`config.mk`:
```
export PLATFORM = asap7
export DESIGN_NAME = serial_addsub
export DESIGN_NICKNAME = d
export VERILOG_FILES = /design/src/rtl/alu_pkg.sv /design/src/rtl/single_bit.sv /design/src/rtl/serial_addsub.sv
export SDC_FILE = /design/constraint.sdc
export NUM_CORES = 1
export LEC_CHECK = 0
export ABC_AREA = 0
export BUFFER_PORTS_ARGS = -buffer_cell BUFx4_ASAP7_75t_R
export CAP_MARGIN = 20
export CORE_ASPECT_RATIO = 2
export CORE_MARGIN = 1
export CORE_UTILIZATION = 39
export CORNER = TC
export DETAILED_ROUTE_END_ITERATION = 8
export PLACE_DENSITY = 0.63
export SETUP_SLACK_MARGIN = 30.0
export SYNTH_ARGS = -nofsm -noshare
export SYNTH_HDL_FRONTEND = slang
export SYNTH_SLANG_ARGS = --single-unit
```
`constraint.sdc`:
```
# times in ps, capacitances in fF
create_clock -name clk -period 460 [get_ports clk]
set_input_delay 92 -clock clk [delete_from_list [all_inputs] [get_ports clk]]
set_output_delay 92 -clock clk [all_outputs]
set_load 2 [all_outputs]
```
`src/rtl/alu_pkg.sv`:
```
// Shared definitions for the lab MIPS ALU blocks.
//   state_t    : control state encoding of the bit-serial add/sub unit
//   OP_ADD/SUB : operation select encoding
//   DEF_WIDTH  : default datapath width
package alu_pkg;

  localparam int DEF_WIDTH = 32;

  typedef enum logic [1:0] {
    S_IDLE = 2'd0,
    S_RUN  = 2'd1,
    S_FIN  = 2'd2
  } state_t;

  localparam logic OP_ADD = 1'b0;
  localparam logic OP_SUB = 1'b1;

endpackage

```
`src/rtl/single_bit.sv`:
```
// One-bit add/subtract cell (purely combinational).
//   a, b : operand bits
//   cin  : carry in
//   op   : 0 = add, 1 = subtract (b is inverted; the +1 enters through cin)
//   sum  : sum bit
//   cout : carry out
module single_bit (
  input  logic a,
  input  logic b,
  input  logic cin,
  input  logic op,
  output logic sum,
  output logic cout
);

  logic b_eff;

  assign b_eff = b ^ op;
  assign sum   = a ^ b_eff ^ cin;
  assign cout  = (a & b_eff) | (a & cin) | (b_eff & cin);

endmodule

```
`src/rtl/serial_addsub.sv`:
```
// Bit-serial two's-complement adder/subtractor. One single_bit cell is
// reused for WIDTH cycles, LSB first, with a carry flop between bits.
//   clk, rstn : clock, asynchronous active-low reset
//   start     : request, sampled only while idle
//   a, b, op  : operands and operation (0 add, 1 subtract), latched on start
//   busy      : operation in progress
//   done      : one-cycle completion pulse
//   result    : sum/difference, held until the next completion
//   cout      : carry out of the MSB (subtract: 1 = no borrow)
//   overflow  : signed overflow
module serial_addsub
  import alu_pkg::*;
#(
  parameter int WIDTH = DEF_WIDTH,
  parameter int CNT_W = 5
) (
  input  logic             clk,
  input  logic             rstn,
  input  logic             start,
  input  logic [WIDTH-1:0] a,
  input  logic [WIDTH-1:0] b,
  input  logic             op,
  output logic             busy,
  output logic             done,
  output logic [WIDTH-1:0] result,
  output logic             cout,
  output logic             overflow
);

  localparam logic [CNT_W-1:0] CNT_LAST   = CNT_W'(WIDTH - 1);
  localparam logic [CNT_W-1:0] CNT_PENULT = CNT_W'(WIDTH - 2);

  state_t           state;
  logic [WIDTH-1:0] sh_a;
  logic [WIDTH-1:0] sh_b;
  logic             op_r;
  logic             carry;
  logic             msb_cin;
  logic [CNT_W-1:0] cnt;
  // Holds the WIDTH-1 sum bits produced so far; the last bit is appended
  // directly when the result is captured.
  logic [WIDTH-2:0] acc;
  logic [WIDTH-1:0] acc_ext;
  logic             cell_sum;
  logic             cell_cout;

  single_bit u_cell (
    .a    (sh_a[0]),
    .b    (sh_b[0]),
    .cin  (carry),
    .op   (op_r),
    .sum  (cell_sum),
    .cout (cell_cout)
  );

  // New sum bit enters at the top; after the final bit this is the full result.
  assign acc_ext = {cell_sum, acc};

  always_ff @(posedge clk or negedge rstn) begin
    if (!rstn) begin
      state    <= S_IDLE;
      sh_a     <= '0;
      sh_b     <= '0;
      op_r     <= 1'b0;
      carry    <= 1'b0;
      msb_cin  <= 1'b0;
      cnt      <= '0;
      acc      <= '0;
      busy     <= 1'b0;
      done     <= 1'b0;
      result   <= '0;
      cout     <= 1'b0;
      overflow <= 1'b0;
    end else begin
      done <= 1'b0;
      case (state)
        // Accept: latch operands; subtract seeds the carry with the +1.
        S_IDLE: begin
          if (start) begin
            sh_a  <= a;
            sh_b  <= b;
            op_r  <= op;
            carry <= (op == OP_SUB);
            cnt   <= '0;
            busy  <= 1'b1;
            state <= S_RUN;
          end
        end
        // One bit per cycle, LSB first.
        S_RUN: begin
          acc   <= acc_ext[WIDTH-1:1];
          sh_a  <= sh_a >> 1;
          sh_b  <= sh_b >> 1;
          carry <= cell_cout;
          cnt   <= cnt + 1'b1;
          // Carry out of bit WIDTH-2 is the carry into the MSB.
          if (cnt == CNT_PENULT) begin
            msb_cin <= cell_cout;
          end
          if (cnt == CNT_LAST) begin
            result   <= acc_ext;
            cout     <= cell_cout;
            overflow <= msb_cin ^ cell_cout;
            done     <= 1'b1;
            busy     <= 1'b0;
            state    <= S_FIN;
          end
        end
        // Completion cycle; start is ignored here.
        S_FIN: begin
          state <= S_IDLE;
        end
        default: begin
          state <= S_IDLE;
        end
      endcase
    end
  end

endmodule
```
==> summary.txt, run 1 <==
Run status
  • Status: finished clean

Setup path
  • Worst setup startpoint: state[0]
  • Req. time, crit path: 514 ps
  • Crit Path Category: reg2reg
  • Critical Path End Type: flip-flop
  • RR Startpoint: state[0]
  • Arrival time at the worst endpoint: 396 ps
  • CP Launch Type: flip-flop
  • Worst-path fanout max: 71

STA
  • Tcrit/Tclk final: 74.3%
  • Clk_skew: 5.92 ps
  • Slew Viols, Final: 0
  • Setup TNS: 0 ps
  • F_max: 2.93 GHz
  • Final hold vios: 0
  • Endpoints failing setup: 0
  • RSZ-0062 raised after global routing: no
  • Worst slew pin tran: 233 ps
  • Slew margin rel.: 27.1%
  • Min Tclk post-route: 342 ps

Placed design
  • Port bufs: 103
  • Detailed Place HPWL: 1270 um
  • GPL Wtd Cong: 0.524

Clock tree
  • CTS tree: done
  • Inserted Clock Buffers: 17
  • Hold_buf cts: 0
  • Post-CTS setup buffer count: 0
  • # resized after CTS: 0
  • Worst-Skew Late Latency: 79 ps
  • Clock sinks: 141
  • Reg clk slew, reported paths: 13 ps
  • Clk root buf: BUFx8
  • H-tree Lvls: 4
  • CTS Buffer Depth: 2

Pwr
  • Total power: 1.99 mW
  • VDD IR max: 10500 uV
  • Pwr/cell area: 15700 nW/um^2
  • LEAKAGE: 83.0 nW

Hold path
  • Worst hold path type: in2async

Yosys
  • Post-Synthesis Mean Instance Area: 0.151 sq um
  • Seq cells post-synth: 141
  • Mapped cell area: 101 sq um
  • Synth top area share: 53.1%
  • Syn. warnings: 1
  • Synth area leaders: DFFASRHQNx1 (53%), AOI21x1 (14%), OA211x2 (6.5%)
  • Cell variety after synth: 28
  • Seq/Total Area, Yosys: 53.1%
  • Mapped Cells: 668
  • Yosys top cell by area: DFFASRHQNx1

Detailed routing
  • Routed WL per cell: 1.79 um
  • Via count: 6651
  • Drt pass-1 iters: 4
  • M3 WL: 1020 um
  • Post-route ant nets: 0
  • M4 wire length: 149 um
  • Final wirelength: 1910 um
  • Via/cell ratio: 6.23
  • Iteration-0 DRC count of the detailed router: 176
  • M2 WL: 677 um
  • Residual DRC: 0

Die
  • Core area: 253 sq um
  • Rows: 83
  • Full die area: 330 sq um
  • Starting density of the core: 39.8%
  • Horiz. Die Dim: 13.4 um
  • Die Span Y: 24.7 um
  • IO Pins: 104

Cells and area
  • Area Growth Syn to Fin: 25.5%
  • Fraction of layout cells with a size suffix above 1: 28.0%
  • Nets: 957
  • Ant. Diodes: 0
  • Fin util: 49.9%

Global routing
  • Total GRT Usage: 7.54%
  • Largest net degree at the start of global routing: 72
  • First-pass GRT wire length: 3240 um
  • GRT overflow: 0
  • Number of global-route vias before repair: 6566

Flow run
  • Max_cap viols: 0
cell usage in the layout, fill, tap and decap left out, types with 7 or more instances in the layout:
cell and n:
DFFASRHQNx1 141, TIEHIx1 141, AOI21x1 121, INVx1 109
BUFx4 103, OR3x1 58, OA211x2 56, AND3x1 41
AND2x2 34, BUFx16f 16, OA21x2 10, NOR2x1 10
AO21x1 10, BUFx3 7
state kept, by name, indices dropped and copies added (netlist names), 2 cells and up:
signal	count
state	2
acc	31
cnt	5
sh_a	32
sh_b	32
result	32
power breakdown:
group	internal, mW	switching (mW)
Sequential	0.598	0.141
Clock	0.294	0.173
Combinational	0.436	0.346
cells by family (layout without fill, tap and decap cells):
family	Yosys count	in the layout	share of synthesized area, %
adder cells (fa/ha/maj)	1	1	0.203
other	1	141	0.0435
AO/OA/AOI/OAI	208	208	23.9
flip-flops	141	141	53.1
buffers and inverters	165	258	9.33
AND/OR/NAND/NOR	150	150	13.1
XOR/XNOR	2	2	0.319
per-layer routing:
| layer | global-route usage, % | part of all wire (%) |
|---|---|---|
| M7 | 0 | 0 |
| M3 | 16.0 | 53 |
| M5 | 2.78 | 3.6 |
| M6 | 0 | 0 |
| M2 | 15.6 | 35 |
| M4 | 2.55 | 7.8 |
synth_stat cells:
cell type	number
INVx4	1
OAI21x1	3
BUFx3	4
BUFx2	42
NOR2x1	10
OA21x2	10
AO221x1	1
AO22x1	4
AOI211x1	2
INVx1	110
AND2x2	34
AND3x1	41
DFFASRHQNx1	141
OR4x1	2
AO21x1	10
BUFx4f	3
XOR2x2	2
OA211x2	56
OR2x2	1
OR3x1	58
BUFx6f	5
AND4x1	1
FAx1	1
TIEHIx1	1
AO32x1	1
NAND2x1	2
AOI21x1	121
OR5x1	1
per-stage QoR:
step	instance area (sq um)	worst slack [ps]	hold WS [ps]	std cells
2_1_floorplan	107	195	55.1	808
3_3_place_gp	119	102	56.8	1035
5_1_grt	126	84.5	30.1	1067
4_1_cts	126	99.1	34.2	1067
3_5_place_dp	119	99.9	57.2	1035
6_report	126	118	31.7	1067
layout make-up:
class,instances,area [sq um]
multi-input cells,361,37.7
tie cells,141,6.17
fillers,1374,127
clock inverters,10,1.12
repair buffers,115,11.9
well taps,166,4.84
clock buffers,22,6.20
inverters,111,4.91
flip-flops and latches,141,53.5
worst max-delay path: stages (launching register included):
cell,delay [ps]
DFFASRHQNx1,59
BUFx3,62
OR5x1,85
BUFx3,51
AND2x2,38
AOI21x1,12
worst paths after layout:
path | cells past startpoint | endpoint | slack (ps)
max in group asynchronous | 2 | sh_b[5] | 285
worst min-delay path | 1 | sh_a[12] | 32
worst min register to register | 1 | sh_a[24] | 56
worst max-delay path | 5 | result[24] | 118
worst max register to register | 5 | result[24] | 118
min in group clk | 2 | sh_a[31] | 43
No activity file was read; power rests on OpenSTA's default activity.
==> inputs of run 2 (changes only) <==
--- a/config.mk
+++ b/config.mk
@@ -5,7 +5,7 @@
 export SDC_FILE = /design/constraint.sdc
 export NUM_CORES = 1
 export LEC_CHECK = 0
-export ABC_AREA = 0
+export ABC_AREA = 1
 export BUFFER_PORTS_ARGS = -buffer_cell BUFx4_ASAP7_75t_R
 export CAP_MARGIN = 20
 export CORE_ASPECT_RATIO = 2
==> constraint.sdc (replaced) <==
# times in ps, capacitances in fF
create_clock -name clk -period 340 [get_ports clk]
set_input_delay 68 -clock clk [delete_from_list [all_inputs] [get_ports clk]]
set_output_delay 68 -clock clk [all_outputs]
set_load 2 [all_outputs]
==> run 2 against run 1 <==
Worst hold slack got worse by 14 ps. Non-clock buffer count up 5. Via count fell by 0.30%. Count of clock-buffer cells in the layout is 2 higher. Register-to-register slack got worse by 61 ps. First-iteration DRC count fell by 22%. Clock skew grew 0.77 ps. Sequential share of layout area down 2.6 points. Global-route usage is 0.30 points lower. Synthesized area up 7.1%. Core utilization is 0.42 points lower.
==> summary.txt, run 2 <==
Pwr
  • Total power: 2.62 mW (was 1.99 mW)
  • VDD IR max: 5320 uV (was 10500 uV)
  • Pwr/cell area: 19400 nW/um^2 (was 15700 nW/um^2)
  • LEAKAGE: 99.1 nW (was 83.0 nW)

STA
  • Clk_skew: 6.68 ps (was 5.92 ps)
  • Min Tclk post-route: 283 ps (was 342 ps)
  • Worst slew pin tran: 166 ps (was 233 ps)
  • Setup TNS: 0 ps (unchanged)
  • Tcrit/Tclk final: 83.2% (was 74.3%)
  • Final hold vios: 0 (unchanged)
  • RSZ-0062 raised after global routing: no (unchanged)
  • Slew Viols, Final: 0 (unchanged)
  • Slew margin rel.: 48.1% (was 27.1%)
  • F_max: 3.53 GHz (was 2.93 GHz)
  • Endpoints failing setup: 0 (unchanged)

Cells and area
  • Fraction of layout cells with a size suffix above 1: 33.3% (was 28.0%)
  • Ant. Diodes: 0 (unchanged)
  • Most frequent cells in the layout: DFFASRHQNx1 (141), TIEHIx1 (141), BUFx4 (103) (was DFFASRHQNx1 (141), TIEHIx1 (141), AOI21x1 (121))
  • Area Growth Syn to Fin: 24.9% (was 25.5%)
  • Nets: 1021 (was 957)
  • Post-route cell area: 135 sq um (was 126 sq um)
  • Biggest registers after layout: result: 32 flops, sh_a: 32 flops, sh_b: 32 flops (unchanged)

Detailed routing
  • Drt pass-1 iters: 4 (unchanged)
  • M3 WL: 1070 um (was 1020 um)
  • Routed WL per cell: 1.74 um (was 1.79 um)
  • Via/cell ratio: 5.83 (was 6.23)
  • M2 WL: 739 um (was 677 um)
  • M4 wire length: 107 um (was 149 um)
  • Final wirelength: 1980 um (was 1910 um)
  • Residual DRC: 0 (unchanged)
  • Post-route ant nets: 0 (unchanged)
  • Via count: 6631 (was 6651)
  • Iteration-0 DRC count of the detailed router: 138 (was 176)

Clock tree
  • # resized after CTS: 0 (unchanged)
  • Clock sinks: 141 (unchanged)
  • Clk root buf: BUFx8 (unchanged)
  • Inserted Clock Buffers: 17 (unchanged)
  • Reg clk slew, reported paths: 13 ps (about the same)
  • CTS Buffer Depth: 2 (unchanged)
  • Worst-Skew Late Latency: 78 ps (was 79 ps)
  • CTS tree: done (unchanged)
  • H-tree Lvls: 4 (unchanged)

Yosys
  • Most frequent cells after synthesis: DFFASRHQNx1 (141), AOI21x1 (91), INVx1 (90), NAND2x1 (65), NOR2x1 (58) (was DFFASRHQNx1 (141), AOI21x1 (121), INVx1 (110), OR3x1 (58), OA211x2 (56))
  • Post-Synthesis Mean Instance Area: 0.150 sq um (was 0.151 sq um)
  • Top-count cell post-synth: DFFASRHQNx1 (unchanged)
  • Ys flop type: DFFASRHQNx1 (unchanged)
  • Seq cells post-synth: 141 (unchanged)
  • Mapped Cells: 717 (was 668)
  • Cell variety after synth: 27 (was 28)
  • Post-synthesis adder-cell area fraction: 0.189% (was 0.203%)
  • Combinational family with the most area after synthesis: simple AND/OR/NAND/NOR gates (was compound AO/OA/AOI/OAI gates)
  • Post-synthesis simple-gate area fraction: 22.2% (was 13.1%)
  • Post-synthesis compound-gate area fraction: 20.1% (was 23.9%)
  • Yosys top cell by area: DFFASRHQNx1 (unchanged)
  • Post-synthesis xor/xnor area fraction: 0.446% (was 0.319%)
  • Synth top area share: 49.6% (was 53.1%)
  • Synth area leaders: DFFASRHQNx1 (50%), AOI21x1 (9.8%), NOR2x2 (6.2%) (was DFFASRHQNx1 (53%), AOI21x1 (14%), OA211x2 (6.5%))
  • Seq/Total Area, Yosys: 49.6% (was 53.1%)
  • Ys async rst share: 100% (unchanged)
  • Mapped cell area: 108 sq um (was 101 sq um)
  • Syn. warnings: 1 (unchanged)

Hold path
  • Worst hold path type: in2async (unchanged)

Setup path
  • Critical Path End Type: flip-flop (unchanged)
  • Worst-path fanout max: 22 (was 71)
  • Worst setup startpoint: state[1] (was state[0])
  • R2R setup slack: 57 ps (was 118 ps)
  • Req. time, crit path: 397 ps (was 514 ps)
  • CP Launch Type: flip-flop (unchanged)
  • Reg2reg path depth: 6 (was 5)
  • R2R Path End: result[21] (was result[24])
  • Arrival time at the worst endpoint: 340 ps (was 396 ps)
  • Crit Path Category: reg2reg (unchanged)
  • RR Startpoint: state[1] (was state[0])
  • Setup crit end: result[21] (was result[24])

Die
  • Core area: 272 sq um (was 253 sq um)
  • Starting density of the core: 39.6% (was 39.8%)
  • IO Pins: 104 (unchanged)
  • Horiz. Die Dim: 13.8 um (was 13.4 um)
  • Full die area: 351 sq um (was 330 sq um)
  • Rows: 86 (was 83)
  • Die Span Y: 25.5 um (was 24.7 um)

Placed design
  • GPL Wtd Cong: 0.537 (was 0.524)
  • Detailed Place HPWL: 1400 um (was 1270 um)
  • Placed cell area: 128 sq um (was 119 sq um)
  • Port bufs: 103 (unchanged)

Global routing
  • Largest net degree at the start of global routing: 86 (was 72)
  • GRT overflow: 0 (unchanged)
  • Total GRT Usage: 7.25% (was 7.54%)
  • First-pass GRT wire length: 3250 um (was 3240 um)
  • Number of global-route vias before repair: 6644 (was 6566)

Run status
  • Status: finished clean (unchanged)

Flow run
  • Max_cap viols: 0 (unchanged)
## run 2: how the worst min path moves through the flow
| stage | start | end | cells past startpoint |
|---|---|---|---|
| 6_report | rstn | result[21] | 2 |
| 5_1_grt | b[31] | sh_b[31] | 2 |
| 4_1_cts | rstn | result[21] | 1 |
| 3_5_place_dp | cout | cout | 1 |
| 3_3_place_gp | cout | cout | 1 |
| 2_1_floorplan | rstn | acc[0] | 0 |
## run 2: kinds of logic (layout without fill, tap and decap cells)
| group | count (synthesis) | count (layout) |
|---|---|---|
| simple gates | 238 | 238 |
| compound gates | 197 | 197 |
| flops | 141 | 141 |
| buf+inv | 136 | 244 |
| xor+xnor | 3 | 3 |
| fa+ha+maj | 1 | 1 |
| other cells | 1 | 141 |
## run 2: layout make-up
type | count | area [sq um]
fillers | 1445 | 137
inverters | 92 | 4.08
tie cells | 141 | 6.17
clock buffers | 24 | 6.42
repair buffers | 120 | 12.6
multi-input cells | 439 | 46.4
well taps | 172 | 5.02
flip-flops and latches | 141 | 53.5
clock inverters | 8 | 0.642
## run 2: report_power, final
| group | total [mW] | internal (mW) | switching [mW] |
|---|---|---|---|
| clock | 0.626 | 0.403 | 0.223 |
| combinational | 1.08 | 0.513 | 0.563 |
| sequential | 0.914 | 0.788 | 0.126 |
## run 2: per-layer routing
layer / part of all wire, % / track usage, %
M7: 0 / 0
M6: 0 / 0
M5: 3.2 / 2.44
M4: 5.4 / 2.15
M3: 54 / 15.7
M2: 37 / 15.0
## run 2: what timing repair did
item / 4_1_cts / 5_1_grt
endpoints found under the hold margin: 0 / 1
setup buffers: 0 / 0
hold buffers: 0 / 1
## run 2: metrics by stage
step / worst slack [ps] / hold slack [ps] / cells / util (%)
detailed placement: 59.6 / 60.9 / 1104 / 46.9
finish: 57.1 / 17.5 / 1137 / 49.5
floorplan: 95.9 / 46.8 / 857 / -
global placement: 63.8 / 58.7 / 1104 / 46.9
global route: 41.1 / 14.9 / 1137 / 49.5
CTS: 58.0 / 2.27 / 1136 / 49.5
## run 2: critical path: stages, from the launching register on
cell         delay (ps)
DFFASRHQNx1          88
NAND2x2              38
INVx3                16
NAND3x2              21
BUFx6f               43
NOR2x2               25
NOR2x2               12
==> inputs of run 3 (changes only) <==
--- a/config.mk
+++ b/config.mk
@@ -13,7 +13,7 @@
 export CORE_UTILIZATION = 39
 export CORNER = TC
 export DETAILED_ROUTE_END_ITERATION = 8
-export PLACE_DENSITY = 0.63
+export PLACE_DENSITY = 0.65
 export SETUP_SLACK_MARGIN = 30.0
 export SYNTH_ARGS = -nofsm -noshare
 export SYNTH_HDL_FRONTEND = slang
==> constraint.sdc (replaced) <==
# times in ps, capacitances in fF
create_clock -name clk -period 245 [get_ports clk]
set_input_delay 49 -clock clk [delete_from_list [all_inputs] [get_ports clk]]
set_output_delay 49 -clock clk [all_outputs]
set_load 2 [all_outputs]
==> run 3 against run 2 <==
Sequential share of layout area down 5.1 points. Core utilization up 7.2 points. Final cell count up 11%. Register-to-register slack worse by 55 ps. Critical path depth unchanged. Die area unchanged. Global-route usage up 0.69 points. Setup slack worse by 55 ps. Sequential power up 41%. Clock skew down 0.80 ps. First-iteration DRC count down 1.4%. Critical endpoint is now sh_a[18]. Largest power group unchanged.
==> summary.txt, run 3 (same netlist as run 2, synthesis figures left out) <==
STA
  • Min Tclk post-route: 243 ps (was 283 ps)
  • Setup ws final: 1.91 ps (was 57.1 ps)
  • Final hold vios: 0 (unchanged)
  • Clk_skew: 5.88 ps (was 6.68 ps)
  • F_max: 4.11 GHz (was 3.53 GHz)
  • RSZ-0062 raised after global routing: yes (was no)
  • Slew Viols, Final: 0 (unchanged)
  • Tcrit/Tclk final: 99.2% (was 83.2%)
  • Endpoints failing setup: 0 (unchanged)
  • Slew margin rel.: 63.2% (was 48.1%)
  • Worst slew pin tran: 118 ps (was 166 ps)

Detailed routing
  • Routed WL per cell: 1.84 um (was 1.74 um)
  • Post-route ant nets: 0 (unchanged)
  • Final wirelength: 2320 um (was 1980 um)
  • Residual DRC: 0 (unchanged)
  • M3 WL: 1290 um (was 1070 um)
  • Drt pass-1 iters: 2 (was 4)
  • M2 WL: 822 um (was 739 um)
  • M4 wire length: 138 um (was 107 um)
  • Via count: 7285 (was 6631)
  • Via/cell ratio: 5.78 (was 5.83)
  • Iteration-0 DRC count of the detailed router: 136 (was 138)

Die
  • Core area: 272 sq um (unchanged)
  • Full die area: 351 sq um (unchanged)
  • Starting density of the core: 39.6% (unchanged)
  • Horiz. Die Dim: 13.8 um (unchanged)
  • Die Span Y: 25.5 um (unchanged)
  • IO Pins: 104 (unchanged)
  • Rows: 86 (unchanged)

Placed design
  • GPL Wtd Cong: 0.542 (was 0.537)
  • Detailed Place HPWL: 1470 um (was 1400 um)
  • Port bufs: 103 (unchanged)
  • Placed cell area: 131 sq um (was 128 sq um)
  • Placement Setup Slack: -0.476 ps (was 59.6 ps)

Clock tree
  • CTS tree: done (unchanged)
  • Inserted Clock Buffers: 17 (unchanged)
  • Clock sinks: 141 (unchanged)
  • Reg clk slew, reported paths: 12 ps (was 13 ps)
  • CTS Buffer Depth: 2 (unchanged)
  • Clk root buf: BUFx8 (unchanged)
  • H-tree Lvls: 4 (unchanged)
  • Worst-Skew Late Latency: 78 ps (about the same)

Global routing
  • Number of global-route vias before repair: 7106 (was 6644)
  • Largest net degree at the start of global routing: 57 (was 86)
  • GRT overflow: 0 (unchanged)
  • First-pass GRT wire length: 3540 um (was 3250 um)
  • Total GRT Usage: 7.93% (was 7.25%)

Cells and area
  • Area Growth Syn to Fin: 43.2% (was 24.9%)
  • Fillers: 1444 (was 1445)
  • Nets: 1147 (was 1021)
  • Ant. Diodes: 0 (unchanged)
  • Biggest registers after layout: result: 32 flops, sh_a: 32 flops, sh_b: 32 flops (unchanged)
  • Fraction of layout cells with a size suffix above 1: 43.8% (was 33.3%)
  • Post-route cell area: 154 sq um (was 135 sq um)
  • Most frequent cells in the layout: DFFASRHQNx1 (141), TIEHIx1 (141), AOI21x1 (91) (was DFFASRHQNx1 (141), TIEHIx1 (141), BUFx4 (103))

Setup path
  • Crit Path Category: reg2reg (unchanged)
  • Arrival time at the worst endpoint: 300 ps (was 340 ps)
  • R2R setup slack: 2 ps (was 57 ps)
  • CP Launch Type: flip-flop (unchanged)
  • Critical Path End Type: flip-flop (unchanged)
  • Req. time, crit path: 302 ps (was 397 ps)
  • Worst-path fanout max: 14 (was 22)

Hold path
  • Worst hold path type: in2reg (was in2async)

Pwr
  • Pwr/cell area: 27000 nW/um^2 (was 19400 nW/um^2)
  • VDD IR max: 7670 uV (was 5320 uV)
  • LEAKAGE: 141 nW (was 99.1 nW)

Flow run
  • Max_cap viols: 0 (unchanged)

Run status
  • Status: finished clean (unchanged)
run 3: changes by cell type in the layout (fill, tap and decap cells not counted), sizes merged:
| cell | change |
|---|---|
| BUF | +130 |
| INV | -6 |
run 3: stage by stage:
stage          cells  power, mW  utilization, %  hold slack, ps  setup TNS, ps
2_1_floorplan    857       2.54               -            27.8              0
3_3_place_gp    1132       2.85            48.1            59.9              0
3_5_place_dp    1132       2.87            48.1            58.2         -0.476
4_1_cts         1211       3.97            53.6           0.190              0
5_1_grt         1261       4.31            56.7           0.273          -44.7
6_report        1261       4.16            56.7            2.57              0
run 3: where the power goes:
part	switching [mW]	internal [mW]	total [mW]	leakage, nW
Clock	0.296	0.610	0.906	11.3
Combinational	0.908	1.06	1.97	106
Sequential	0.197	1.09	1.29	23.5
Total	1.40	2.76	4.16	141
run 3: layout make-up:
| type | instances | area [sq um] | share of cell area (%) |
|---|---|---|---|
| multi-input combinational | 439 | 48.7 | 31.5 |
| tie | 141 | 6.17 | 3.99 |
| clock buffer | 28 | 7.17 | 4.65 |
| clock inverter | 2 | 0.175 | 0.113 |
| sequential | 141 | 53.5 | 34.6 |
| tap | 172 | 5.02 | 3.25 |
| inverter | 92 | 4.43 | 2.87 |
| timing repair buffer | 246 | 29.3 | 19.0 |
run 3: layer usage:
layer | part of all wire, % | vias up | track usage (%)
M7 | 0 | - | 0
M6 | 0 | 0 | 0
M5 | 2.8 | 0 | 2.67
M4 | 6.0 | 63 | 2.38
M3 | 56 | 265 | 17.3
M2 | 35 | 4133 | 16.2
M1 | - | 2824 | -
run 3: timing repair:
item                                    CTS  global route
hold buffers                              6             7
cloned                                    7            13
pin swaps                                 7            27
endpoints found under the setup margin  155           169
hold endpoints to repair                 30             7
resized for setup                       105            85
setup buffers                            36            30
run 3: path summary, 6_finish.rpt:
path | to | startpoint | depth (start not counted)
worst max register to register | sh_a[18] | state[1] | 6
min in group asynchronous | sh_a[18] | rstn | 3
worst min-delay path | sh_a[17] | a[17] | 3
worst max-delay path | sh_a[18] | state[1] | 6
max in group asynchronous | result[14] | rstn | 3
worst min register to register | sh_a[28] | sh_a[28] | 1
run 3: critical path: stages (launching register included):
cell and delay (ps):
DFFASRHQNx1 67, BUFx3 31, OAI21x1 22, BUFx6f 28, BUFx16f 23, AND2x4 29
AOI21x1 11
